--- src/rtl/fifo_arb_pkg.sv ---
// Shared types and helpers for the FIFO write-port arbiter.
package fifo_arb_pkg;

  typedef enum logic {
    IDLE  = 1'b0,
    BURST = 1'b1
  } state_e;

  localparam int DEF_DW        = 8;
  localparam int DEF_MAX_BURST = 4;

  // Index width that never collapses to zero bits.
  function automatic int clog2_min1(input int n);
    return (n <= 2) ? 1 : $clog2(n);
  endfunction

endpackage

--- src/rtl/fifo_wr_arbiter_rr_picker.sv ---
// Round-robin picker: first set bit of eligible at or after ptr, cyclically.
module rr_picker
  import fifo_arb_pkg::*;
#(
  parameter int N     = 4,
  parameter int IDX_W = clog2_min1(N)
) (
  input  logic [N-1:0]     eligible,
  input  logic [IDX_W-1:0] ptr,
  output logic             found,
  output logic [IDX_W-1:0] idx
);

  localparam logic [IDX_W:0] N_L = (IDX_W+1)'(N);

  logic [2*N-1:0]   dbl;
  logic [N-1:0]     rot;
  logic [IDX_W-1:0] off;
  logic [IDX_W:0]   sum;

  // Rotate so ptr lands at bit 0, priority-encode, then rotate the index back.
  always_comb begin
    dbl   = {eligible, eligible};
    rot   = N'(dbl >> ptr);
    found = 1'b0;
    off   = '0;
    for (int k = N - 1; k >= 0; k--) begin
      if (rot[k]) begin
        found = 1'b1;
        off   = IDX_W'(k);
      end
    end
    sum = {1'b0, ptr} + {1'b0, off};
    if (sum >= N_L) begin
      sum = sum - N_L;
    end
    idx = sum[IDX_W-1:0];
  end

endmodule

--- src/rtl/fifo_wr_arbiter.sv ---
// Round-robin arbiter sharing one FIFO write port among NUM_REQ requesters,
// granting bounded bursts and throttling on full/afull.
module fifo_wr_arbiter
  import fifo_arb_pkg::*;
#(
  parameter int NUM_REQ   = 4,
  parameter int DW        = DEF_DW,
  parameter int MAX_BURST = DEF_MAX_BURST,
  parameter int CNT_W     = 16
) (
  input  logic                       wr_clock,
  input  logic                       reset,
  input  logic [NUM_REQ-1:0]         req_valid,
  input  logic [NUM_REQ*DW-1:0]      req_data,
  output logic [NUM_REQ-1:0]         req_ready,
  input  logic [NUM_REQ-1:0]         cfg_mask,
  input  logic                       full,
  input  logic                       afull,
  output logic                       wr_en,
  output logic [DW-1:0]              wr_data,
  output logic                       gnt_active,
  output logic [$clog2(NUM_REQ)-1:0] gnt_id,
  output logic [CNT_W-1:0]           write_count
);

  localparam int IDX_W  = clog2_min1(NUM_REQ);
  localparam int BEAT_W = clog2_min1(MAX_BURST + 1);

  state_e             state_q, state_d;
  logic [IDX_W-1:0]   gnt_id_q, gnt_id_d;
  logic [IDX_W-1:0]   ptr_q, ptr_d;
  logic [BEAT_W-1:0]  beat_q, beat_d;
  logic [CNT_W-1:0]   cnt_q, cnt_d;

  logic               pick_found;
  logic [IDX_W-1:0]   pick_idx;
  logic [NUM_REQ-1:0] eligible;
  logic               cur_valid;
  logic [IDX_W-1:0]   ptr_next;

  assign eligible = req_valid & ~cfg_mask;

  rr_picker #(
    .N     (NUM_REQ),
    .IDX_W (IDX_W)
  ) u_picker (
    .eligible (eligible),
    .ptr      (ptr_q),
    .found    (pick_found),
    .idx      (pick_idx)
  );

  // State and bookkeeping registers.
  always_ff @(posedge wr_clock) begin
    if (reset) begin
      state_q  <= IDLE;
      gnt_id_q <= '0;
      ptr_q    <= '0;
      beat_q   <= '0;
      cnt_q    <= '0;
    end else begin
      state_q  <= state_d;
      gnt_id_q <= gnt_id_d;
      ptr_q    <= ptr_d;
      beat_q   <= beat_d;
      cnt_q    <= cnt_d;
    end
  end

  // Next state: grant in IDLE, count beats and detect burst end in BURST.
  always_comb begin
    state_d  = state_q;
    gnt_id_d = gnt_id_q;
    ptr_d    = ptr_q;
    beat_d   = beat_q;
    cnt_d    = cnt_q;
    ptr_next = (gnt_id_q == IDX_W'(NUM_REQ - 1)) ? '0 : gnt_id_q + 1'b1;
    unique case (state_q)
      IDLE: begin
        if (!afull && pick_found) begin
          gnt_id_d = pick_idx;
          beat_d   = '0;
          state_d  = BURST;
        end
      end
      BURST: begin
        if (!cur_valid) begin
          // Requester ran dry: release the port without a write this cycle.
          state_d = IDLE;
          ptr_d   = ptr_next;
        end else if (wr_en) begin
          beat_d = beat_q + 1'b1;
          cnt_d  = cnt_q + 1'b1;
          if (beat_q == BEAT_W'(MAX_BURST - 1)) begin
            state_d = IDLE;
            ptr_d   = ptr_next;
          end
        end
        // A full stall leaves everything held; the beat is retried.
      end
      default: state_d = IDLE;
    endcase
  end

  // Outputs: write strobe and data mux are combinational from the grant.
  always_comb begin
    cur_valid   = req_valid[gnt_id_q];
    gnt_active  = (state_q == BURST);
    wr_en       = gnt_active & cur_valid & ~full;
    wr_data     = req_data[int'(gnt_id_q)*DW +: DW];
    req_ready   = wr_en ? (NUM_REQ'(1) << gnt_id_q) : '0;
    gnt_id      = gnt_id_q;
    write_count = cnt_q;
  end

endmodule
--- config.mk ---
export PLATFORM = ihp-sg13g2
export DESIGN_NAME = fifo_wr_arbiter
export DESIGN_NICKNAME = d
export VERILOG_FILES = /design/src/rtl/fifo_arb_pkg.sv /design/src/rtl/fifo_wr_arbiter_rr_picker.sv /design/src/rtl/fifo_wr_arbiter.sv
export SDC_FILE = /design/constraint.sdc
export NUM_CORES = 1
export LEC_CHECK = 0
export BUFFER_PORTS_ARGS = -buffer_cell sg13g2_buf_2
export CAP_MARGIN = 10
export CORE_MARGIN = 24
export CORE_UTILIZATION = 30
export DETAILED_ROUTE_END_ITERATION = 6
export GPL_ROUTABILITY_DRIVEN = 0
export GPL_TIMING_DRIVEN = 0
export HOLD_SLACK_MARGIN = 0.03
export MAX_ROUTING_LAYER = Metal4
export PLACE_DENSITY = 0.6
export SYNTH_ARGS = -nofsm -noshare
export SYNTH_HDL_FRONTEND = slang
export SYNTH_SLANG_ARGS = --single-unit
export TNS_END_PERCENT = 10
--- constraint.sdc ---
create_clock -name wr_clock -period 1.25 [get_ports wr_clock]
set_input_delay 0.25 -clock wr_clock [delete_from_list [all_inputs] [get_ports wr_clock]]
set_output_delay 0.25 -clock wr_clock [all_outputs]
set_load 0.005 [all_outputs]
## After elaboration in Yosys (flattened, before gate mapping)

Cells that the tools add are included.

- Register bits after elaboration: 24
- Latch bits: 0
- Memory bits (writable): 0
- Memory bits (read-only): 0
- Input bits: 44
- Output and inout bits: 32
- Word-level logic and storage cells: 59
- Memories: 0

- Add/subtract/negate cells: 5
- Multiply operators: 0
- Div/mod/pow operators: 0
- $lt $le $gt $ge: 2
- Equal/unequal tests: 7
- Shifts and indexed selects: 3
- Muxes and demuxes: 25
- Bitwise operators: 6
- Reductions and logical operators: 6

Operator list:

| operator | count |
|---|---|
| $shiftx 32x6->8 | 1 |
| $mux 2 | 9 |
| $add 16x1->16 const B | 1 |
| $mux 1 | 9 |
| $mux 3 | 3 |
| $reduce_and 3->1 | 3 |
| $shr 8x2->4 | 1 |
| $ne 2x2->1 const B | 3 |
| $pmux 3 s2 | 1 |
| $and 4x4->4 | 1 |
| $mux 4 | 1 |
| $ne 2x1->1 const B | 2 |
| $not 4->4 | 1 |
| $shl 1x2->4 const A | 1 |
| $add 2x2->3 | 1 |
| $add 3x1->3 const B | 1 |
| $eq 3x2->1 const B | 1 |
| $ge 3x3->1 const B | 1 |
| $lt 2x3->1 const B | 1 |
| $add 2x1->2 const B | 1 |
| $and 1x1->1 | 2 |
| $bmux 1 s2 | 1 |
| $eq 2x2->1 const B | 1 |
| $not 1->1 | 2 |
| 5 further kinds | 5 |

## Logic depth before layout (Yosys ltp)

Gate-level depths: netlist (run 1).

- Depth in word-level cells: 10
- Depth in mapped cells: 7
- Depth with buffers taken out: 5

## By module

A second synthesis (run 1) with hierarchy kept.

- Cell total of the unflattened synthesis: 178
- Area total of the unflattened synthesis: 2988.3 um^2

By module, submodules not included:

| module | times used | cells each | area each (um^2) | seq. area each (um^2) |
|---|---|---|---|---|
| fifo_wr_arbiter | 1 | 161 | 2825.0 | 1175.7 |
| rr_picker | 1 | 17 | 163.3 | 0.0 |

## Worst setup path before layout (run 1)

Ideal clock, no wire load.

- Kind: flip-flop to flip-flop
- Start: register gnt_id_q[1] (netlist: gnt_id[1])
- End: register cnt_q[12] (netlist: write_count[12])
- Library setup time: 0.126 ns
- Data arrival time: 0.997 ns
- Required time: 1.124 ns
- Path slack: 0.127 ns
- Stages on the path, launching flop included: 8
- Clock period less this slack: 1.123 ns
- Path through: dfrbpq_1 -> buf_16 -> mux2_2 -> nand3_1 -> buf_4 -> a21o_2 -> or3_1 -> a21oi_1

- Word-level cells in the longest chain between the ends: 5

Ends and longest elaborated chain:

| element | line | source |
|---|---|---|
| start, declared | fifo_wr_arbiter.sv:30 | `logic [IDX_W-1:0] gnt_id_q, gnt_id_d;` |
| start signal, assigned | fifo_wr_arbiter.sv:63 | `gnt_id_q <= gnt_id_d;` |
| $bmux 1 s2 (*) | fifo_wr_arbiter.sv:107 | `cur_valid = req_valid[gnt_id_q];` |
| $mux 1 (not written as such) (*) | fifo_wr_arbiter.sv:107 |  |
| $and 1x1->1 (2 in series) | fifo_wr_arbiter.sv:109 | `wr_en = gnt_active & cur_valid & ~full;` |
| $reduce_and 3->1 (no source line) (*) | - |  |
| end signal, assigned | fifo_wr_arbiter.sv:66 | `cnt_q <= cnt_d;` |
| end, declared | fifo_wr_arbiter.sv:33 | `logic [CNT_W-1:0] cnt_q, cnt_d;` |

Every way passes the cells marked *; elsewhere a longest branch is shown, timed or not. The select of a mux whose other input is x is not followed.
A chain may end at the register's enable or synchronous reset.

## Worst setup path after layout (run 1)

- Start: register gnt_id_q[1] (netlist: gnt_id[1])
- End: output wr_en

- Word-level cells in the longest chain between the ends: 4

Ends and longest elaborated chain:

| element | line | source |
|---|---|---|
| $bmux 1 s2 | fifo_wr_arbiter.sv:107 |  |
| $mux 1 (not written as such) | fifo_wr_arbiter.sv:107 |  |
| $and 1x1->1 (2 in series) | fifo_wr_arbiter.sv:109 |  |
| end, declared | fifo_wr_arbiter.sv:19 | `output logic wr_en,` |

No other way between the ends. The select of a mux whose other input is x is not followed.

==> results_dict.tcl, run 1 <==
set metrics [dict create \
    hold_class "in2reg" \
    worst_clock_skew_ps 3.155 \
    hpwl_um 6495 \
    rsz0062_at_grt "true" \
    start_kind "register" \
    crit_chain "buf_16 > mux2_2 > nand3_1 > buf_4 > nand2_2 > buf_2" \
    grt_antenna_before_repair 0 \
    peakVddDrop_v 0.004641 \
    area_delta_synth_final_pct 39.77 \
    yosys_warnings 1 \
    cpPeakStageDelay_ps 210 \
    routedWlPerCell_um 25.95 \
    core_area_mm2 0.009390 \
    antenna_left 0 \
    grt_max_degree 9 \
    start_util_pct 31.73 \
    netlist_area_mm2 0.002979 \
    finalPower_mw 1.698 \
    routed_wl_um 8043 \
    slowest_stage "dfrbpq_2" \
    synth.most_common_cell "dfrbpq_1" \
    grt_pass1_wl_um 11890 \
    clockBufferDepth 2 \
    io_buffers 75 \
    cts_tree "done" \
    crit_fanout 7 \
    numCtsBuffers 5 \
    grt_use_total_pct 6.803 \
    yosys_register_bits 24 \
    synth_ff_type "dfrbpq_1" \
    cellLeakagePower_nw 345.8 \
    holdWs_ps 218.9 \
    rows 25 \
    yosys.area.top_type "dfrbpq_1" \
    initialDrtViolationCount 114 \
    status "completed" \
    drive_gt1_share_pct 33.87 \
    grt_pass1_vias 1802 \
    finalHoldViolations 0 \
    max_freq_ghz 0.8089 \
    drv_fanout 0 \
    p_per_area_mw_per_mm2 407.8 \
    dp_cells 290 \
    tap-cell-count 0 \
    yosys-top-cells-area "dfrbpq_1, mux4_1, o21ai_1, a21oi_1, nor2_1" \
    layout_setup_ws_ps 13.69 \
    n_fill_cell 590 \
    avgSynthCellArea_um2 15.93 \
    final_cells 310 \
    drc_errors 0 \
    dp_slack_ps -86.01 \
    period_share_pct 98.91 \
    fp.dieW_um 147.7 \
    h-tree-depth 2 \
    placed_area_mm2 0.003863 \
    io_pins 76 \
    grt_overflow 0 \
    finalCriticalPeriod_ps 1236 \
    maxSlewHeadroom_pct 89.28 \
    worst_ep_required_time_ps 1000 \
    fin_util_pct 44.35 \
    cts-root-buf "buf_4" \
    max_cap_violations 0 \
    end_kind "output port" \
    clk_latency_ps 190 \
    cts.sinks 24 \
    vias_per_cell 5.587 \
    dr.pass1.iters 4 \
    seq_area_frac_synth_pct 39.46 \
    die_h_um 147.7 \
    synth_top_cell_area_share_pct 39.46 \
    netlist_top_cells_count "dfrbpq_1, o21ai_1, a21oi_1" \
    clk_pin_slew_ps 50 \
    setup_viol 0 \
    nets 356 \
    worst_slew_pin_slew_ps 268.9 \
    routed-via-count 1732 \
    synth_cells 187 \
    netlist-cell-type-count 31 \
    worstPathArrival_ps 990 \
    num_antenna_cells 0 \
    final_area_mm2 0.004164 \
    finalMaxSlewViolations 0 \
    hold_buffers 0 \
    finalSetupTns_ps 0 \
    criticalPathCategory "reg2out" \
    dieArea_mm2 0.02180 \
]
sequential cells by signal, indices dropped and copies added, names as in the netlist:
| name | cells |
|---|---|
| beat_q | 3 |
| gnt_active | 1 |
| gnt_id | 2 |
| ptr_q | 2 |
| write_count | 16 |
logic make-up (layout without fill, tap and decap cells):
logic type	Yosys count	in the layout	share of synthesized area (%)
other	1	24	0.2436
buffers and inverters	19	119	5.481
AND/OR/NAND/NOR	76	76	23.75
multiplexers	10	10	11.51
flip-flops	24	24	39.46
XOR/XNOR	7	7	3.411
AO/OA/AOI/OAI	50	50	16.14
per-layer routing:
layer	GRT usage (%)	routed length, um	vias up
Metal5	-	0	-
Metal4	0	131	0
Metal1	-	-	922
Metal3	8.270	3800	28
Metal2	11.70	4112	782
repair_timing:
action,CTS,global route
setup buffers,12,4
resized for setup,15,8
setup endpoints to repair,23,23
pin swaps,6,7
gates cloned,0,0
cells in the final DEF (no fill, tap or decap), drive strengths merged:
cell type  count
dfrbpq        24
nor3           3
mux2           2
a21o           2
and3           2
nand2         11
or3            5
nand4          5
tiehi         24
xnor2          6
buf          107
nand3          4
nor2b          6
nor2          20
o21ai         23
and2           7
inv           12
a221oi         3
mux4           8
nand3b         4
a21oi         21
and4           4
nand2b         5
a22oi          1
xor2           1
critical path, delay by kind of cell (launching register included):
| family | cells | cell delay, ps |
|---|---|---|
| buffers and inverters | 3 | 280 |
| flip-flops | 1 | 210 |
| multiplexers | 1 | 190 |
| AND/OR/NAND/NOR | 2 | 120 |
area by class of cell:
type / instances / area (um^2) / area share [%]
timing repair buffer: 95 / 910.8 / 21.87
sequential: 24 / 1181 / 28.37
tie: 24 / 174.2 / 4.183
inverter: 12 / 65.32 / 1.569
multi-input combinational: 143 / 1647 / 39.56
clock buffer: 5 / 72.58 / 1.743
buffer: 7 / 112.5 / 2.702
power breakdown:
| group | total [mW] | switching [mW] | internal (mW) |
|---|---|---|---|
| Sequential | 1.07 | 0.0115 | 1.06 |
| Combinational | 0.310 | 0.131 | 0.179 |
| Clock | 0.320 | 0.172 | 0.148 |
path summary, 6_finish.rpt:
kind	startpoint	end	slack (ps)	depth (start not counted)
max	gnt_id[1]$_SDFFE_PP0P_	wr_en	10	6
min	reset	ptr_q[0]$_SDFFE_PP0P_	220	2
max reg2reg	gnt_id[1]$_SDFFE_PP0P_	write_count[10]$_SDFFE_PP0P_	20	8
min reg2reg	beat_q[1]$_SDFFE_PP0P_	beat_q[1]$_SDFFE_PP0P_	330	2
Note: power is estimated with default switching activity, not from simulation.
==> run 2, diff against run 1 <==
Settings changed: CORE_ASPECT_RATIO set to 1.2, RECOVER_POWER set to 25.
==> run 2 against run 1 <==
Worst hold slack got worse by 8.6 ps; largest power group unchanged; first-iteration DRC count fell by 45%; highest routed layer unchanged; register-to-register slack barely moved; largest cell class unchanged; flip-flop and latch count did not move; non-clock buffer count rose by 3; via count fell by 1.5%; power fell by 0.54%.
==> results_dict.tcl, run 2 (same netlist as run 1, synthesis figures left out) <==
set metrics [dict create \
    status "completed" \
    num_antenna_cells 0 \
    numCtsBuffers 5 \
    ff2ff_setup_slack_ps 30 \
    cellLeakagePower_nw 354.9 \
    finalHoldViolations 0 \
    reg2regPathDepth 8 \
    layout_commonest_cell "buf_2" \
    worst_slew_pin_slew_ps 244.3 \
    drv_fanout 0 \
    io_pins 76 \
    grt_max_degree 9 \
    die_h_um 157.2 \
    grt_pass1_wl_um 11890 \
    largest_reg_flops 16 \
    drive_gt1_share_pct 31.63 \
    cts_tree "done" \
    period_share_pct 99.26 \
    layout_common_cells "buf_2, buf_1, tiehi" \
    cts-root-buf "buf_4" \
    routed-via-count 1706 \
    grt_pass1_vias 1775 \
    holdWs_ps 210.3 \
    fin_util_pct 43.50 \
    slowest_stage "dfrbpq_2" \
    grtUsagemetal4_pct 0 \
    routedWlPerCell_um 25.61 \
    crit_fanout 6 \
    routed_wl_um 8017 \
    rsz0062_at_grt "true" \
    worstPathArrival_ps 990 \
    rows 28 \
    clk_latency_ps 190 \
    worst_ep_required_time_ps 1000 \
    tap-cell-count 0 \
    use_metal3_pct 7.127 \
    vias_per_cell 5.450 \
    clockBufferDepth 2 \
    finalCriticalPeriod_ps 1241 \
    grt-busiest-layer "Metal2" \
    dr.pass1.iters 4 \
    grt_use_total_pct 6.869 \
    critPathCapture "req_ready[3]" \
    metal2_usage_pct 13.39 \
    cts.sinks 24 \
    criticalPathCategory "reg2out" \
    antenna_left 0 \
    hold_buffers 0 \
    min-delay-start "reset" \
    worst_clock_skew_ps 2.052 \
    initialDrtViolationCount 63 \
    grt_antenna_before_repair 0 \
    drc_errors 0 \
    nets 359 \
    hpwl_um 6602 \
    start_kind "register" \
    r2r_end "write_count[12]$_SDFFE_PP0P_" \
    peakVddDrop_v 0.003398 \
    max_freq_ghz 0.8060 \
    crit_chain "buf_16 > mux2_2 > and3_2 > and2_1 > buf_2" \
    h-tree-depth 2 \
    finalSetupTns_ps 0 \
    core_area_mm2 0.009602 \
    hold_class "in2reg" \
    clk_pin_slew_ps 50 \
    p_per_area_mw_per_mm2 404.4 \
    grt_overflow 0 \
    start_util_pct 31.03 \
    finalMaxSlewViolations 0 \
    io_buffers 75 \
    setup_viol 0 \
    end_kind "output port" \
    area_delta_synth_final_pct 40.19 \
    fp.dieW_um 139.0 \
    cpPeakStageDelay_ps 210 \
    maxSlewHeadroom_pct 90.26 \
    max_cap_violations 0 \
    startpoint "gnt_id[1]$_SDFFE_PP0P_" \
    dieArea_mm2 0.02184 \
    r2r_start "gnt_id[1]$_SDFFE_PP0P_" \
]
==> run 2: cell types whose count changed in the layout (fill, tap and decap cells not counted), moves of 2 or more <==
cell | before | now
buf_1 | 14 | 26
buf_2 | 80 | 71
buf_8 | 2 | 5
buf_4 | 9 | 7
==> run 2: metrics by stage <==
stage	power, mW	std cells	worst slack [ps]	instance area [um^2]
CTS	1.697	308	-17.70	4115
global placement	1.349	285	-15.72	3827
finish	1.689	313	9.300	4177
detailed placement	1.356	290	-75.06	3863
floorplan	1.237	210	126.7	3146
global route	1.754	313	-53.92	4177
==> run 2: cell type report <==
| cell class | instances | area, um^2 |
|---|---|---|
| clock buffer | 5 | 72.58 |
| timing repair buffer | 98 | 918.1 |
| fill | 633 | 5425 |
| buffer | 7 | 107.1 |
| multi-input combinational | 143 | 1657 |
| tie | 24 | 174.2 |
| sequential | 24 | 1183 |
| inverter | 12 | 65.32 |
==> run 2: where the power goes <==
part | total (mW) | switching, mW | internal, mW
sequential | 1.07 | 0.0116 | 1.06
clock | 0.319 | 0.171 | 0.148
combinational | 0.301 | 0.127 | 0.174
==> run 2: what timing repair did <==
item / in CTS / in global routing
endpoints found under the hold margin: 0 / 0
pin swaps: 7 / 10
setup buffers: 13 / 6
endpoints found under the setup margin: 23 / 26
gates resized for setup: 15 / 9
==> run 2: layer usage <==
metal / part of all wire (%) / vias up / wire, um
Metal1: - / 930 / -
Metal2: 60 / 758 / 4850
Metal3: 39 / 18 / 3091
Metal4: 0.94 / 0 / 75
Metal5: 0 / - / 0
==> run 2: worst min-delay path by stage <==
| stage | endpoint | cells after the start |
|---|---|---|
| after global routing | ptr_q[0]$_SDFFE_PP0P_ | 2 |
| after CTS | ptr_q[0]$_SDFFE_PP0P_ | 2 |
| after detailed placement | write_count[15]$_SDFFE_PP0P_ | 2 |
| after global placement | write_count[15]$_SDFFE_PP0P_ | 2 |
| after floorplan | ptr_q[0]$_SDFFE_PP0P_ | 2 |
| final | ptr_q[0]$_SDFFE_PP0P_ | 2 |
==> run 2: worst max-delay path: cells and delay by family, from the launching register on <==
family	cells	cell delay, ps
buffers and inverters	2	160
DFF	1	210
muxes	1	170
and+or+nand+nor	2	260
==> run 3, diff against run 2 <==
Settings changed: ABC_AREA set to 1, CTS_BUF_LIST set to sg13g2_buf_4 sg13g2_buf_8.
==> run 3 against run 2 <==
The run now ends with setup timing unresolved; critical path depth increased by 4; non-clock buffer count increased by 3; worst hold slack improved by 6.2 ps; final cell count increased by 19%; die area decreased by 1.8%.
==> results_dict.tcl, run 3 <==
set metrics [dict create \
    status "finished with violations" \
    violations "setup timing" \
    layout_common_cells "buf_2, nand2_1, inv_1, tiehi" \
    io_pins 76 \
    grt_overflow 0 \
    drv_fanout 0 \
    drc_errors 0 \
    netlist-cell-type-count 22 \
    dieArea_mm2 0.02145 \
    synth.most_common_cell "nand2_1" \
    die_h_um 155.7 \
    routed_wl_um 8184 \
    crit_fanout 6 \
    fin_util_pct 48.33 \
    cts.sinks 24 \
    hold_class "in2reg" \
    clockBufferDepth 2 \
    nets 415 \
    p_per_area_mw_per_mm2 489.6 \
    peakVddDrop_v 0.003725 \
    period_share_pct 108.9 \
    initialDrtViolationCount 83 \
    drive_gt1_share_pct 36.56 \
    grt_max_degree 9 \
    cts-root-buf "buf_4" \
    synth_ff_type "dfrbpq_1" \
    holdWs_ps 216.5 \
    yosys_warnings 1 \
    synth_cells 236 \
    area_delta_synth_final_pct 51.88 \
    num_antenna_cells 0 \
    routed-via-count 1915 \
    finalPower_mw 2.156 \
    grt_antenna_before_repair 0 \
    cellLeakagePower_nw 316.8 \
    dp_slack_ps -323.5 \
    h-tree-depth 2 \
    worstPathArrival_ps 1110 \
    finalCriticalPeriod_ps 1362 \
    maxSlewHeadroom_pct 92.07 \
    grt_pass1_wl_um 11780 \
    worst_clock_skew_ps 4.902 \
    max_freq_ghz 0.7344 \
    start_kind "register" \
    rows 27 \
    core_area_mm2 0.009112 \
    worst_ep_required_time_ps 1000 \
    largest_reg_flops 16 \
    start_util_pct 31.82 \
    avgSynthCellArea_um2 12.29 \
    finalMaxSlewViolations 0 \
    io_buffers 74 \
    end_kind "output port" \
    wl_metal3_um 4032 \
    clk_pin_slew_ps 50 \
    tap-cell-count 0 \
    antenna_left 0 \
    wl_metal2_um 4010 \
    numCtsBuffers 5 \
    yosys_register_bits 24 \
    hpwl_um 6309 \
    netlist_top_cells_count "nand2_1, nor2_1, inv_1" \
    yosys.area.top_type "dfrbpq_1" \
    layout_commonest_cell "buf_2" \
    max_cap_violations 0 \
    finalSetupTns_ps -975.5 \
    synth_top_cell_area_share_pct 40.56 \
    yosys-top-cells-area "dfrbpq_1, nand2_1, nor2_1, nand3_1, nor3_1" \
    worst_slew_pin_slew_ps 198.8 \
    fp.dieW_um 137.7 \
    setup_viol 16 \
    rsz0062_at_grt "true" \
    layout_setup_ws_ps -111.6 \
    metal4WireLength_um 141 \
    cts_tree "done" \
    grt_use_total_pct 6.763 \
    dr.pass1.iters 4 \
    finalHoldViolations 0 \
    routedWlPerCell_um 22.00 \
    clk_latency_ps 190 \
    seq_area_frac_synth_pct 40.56 \
    hold_buffers 0 \
    netlist_area_mm2 0.002899 \
    vias_per_cell 5.148 \
    criticalPathCategory "reg2out" \
    grt_pass1_vias 1851 \
]
run 3: cell types whose count changed after synthesis, sizes merged, moves of 15 or more:
cell,before,now
nand2,11,61
nor3,3,20
inv,12,27
nand3,4,23
o21ai,23,6
run 3: power by group:
group	switching, mW	total, mW	internal [mW]
combinational	0.352	0.725	0.373
sequential	0.0254	1.11	1.08
clock	0.170	0.325	0.155
total	0.547	2.16	1.61
run 3: final cells by class:
type                    count  area (um^2)
tie cells                  24        174.2
repair buffers            105         1100
clock buffers               5        72.58
clock inverters             3        16.33
fillers                   569         4708
inverters                  27        179.6
flip-flops and latches     24         1181
plain buffers               3        23.59
multi-input cells         181         1657
run 3: worst paths after layout:
check / from / end / slack, ps / depth (start not counted)
min reg2reg: beat_q[1]$_SDFFE_PP0P_ / beat_q[1]$_SDFFE_PP0P_ / 310 / 2
max: gnt_id[0]$_SDFFE_PP0P_ / wr_data[0] / -110 / 9
min: reset / write_count[13]$_SDFFE_PP0P_ / 220 / 2
max reg2reg: gnt_id[0]$_SDFFE_PP0P_ / write_count[9]$_SDFFE_PP0P_ / -90 / 13
run 3: what timing repair did:
item	in CTS	in global routing
hold endpoints to repair	0	0
resized for setup	31	37
endpoints found under the setup margin	33	31
pin swaps	7	16
setup buffers	18	8
run 3: kinds of logic (layout without fill, tap and decap cells):
logic type	Yosys count	after routing	synth area share (%)
buffers and inverters	30	143	5.946
AND/OR/NAND/NOR	154	154	43.81
AO/OA/AOI/OAI	26	26	8.933
flip-flops	24	24	40.56
XOR/XNOR	1	1	0.5007
other	1	24	0.2504
run 3: routing by layer:
| metal | track usage, % | vias to the layer above | share of wire (%) |
|---|---|---|---|
| Metal1 | - | 1041 | - |
| Metal5 | - | - | 0 |
| Metal2 | 10.47 | 840 | 49 |
| Metal4 | 0 | 0 | 1.7 |
| Metal3 | 9.033 | 34 | 49 |
run 3: worst max-delay path: stages (launching register included):
cell and delay, ps:
dfrbpq_2 230, nor2_2 60, buf_1 90, buf_2 100
buf_8 80, buf_8 70, buf_8 70, a22oi_1 80
nand2_1 60, buf_2 90
run 3: per-stage QoR:
step / area [um^2] / cells
2_1_floorplan: 3070 / 259
3_3_place_gp: 3741 / 333
3_5_place_dp: 3792 / 340
4_1_cts: 4139 / 364
5_1_grt: 4404 / 372
6_report: 4404 / 372
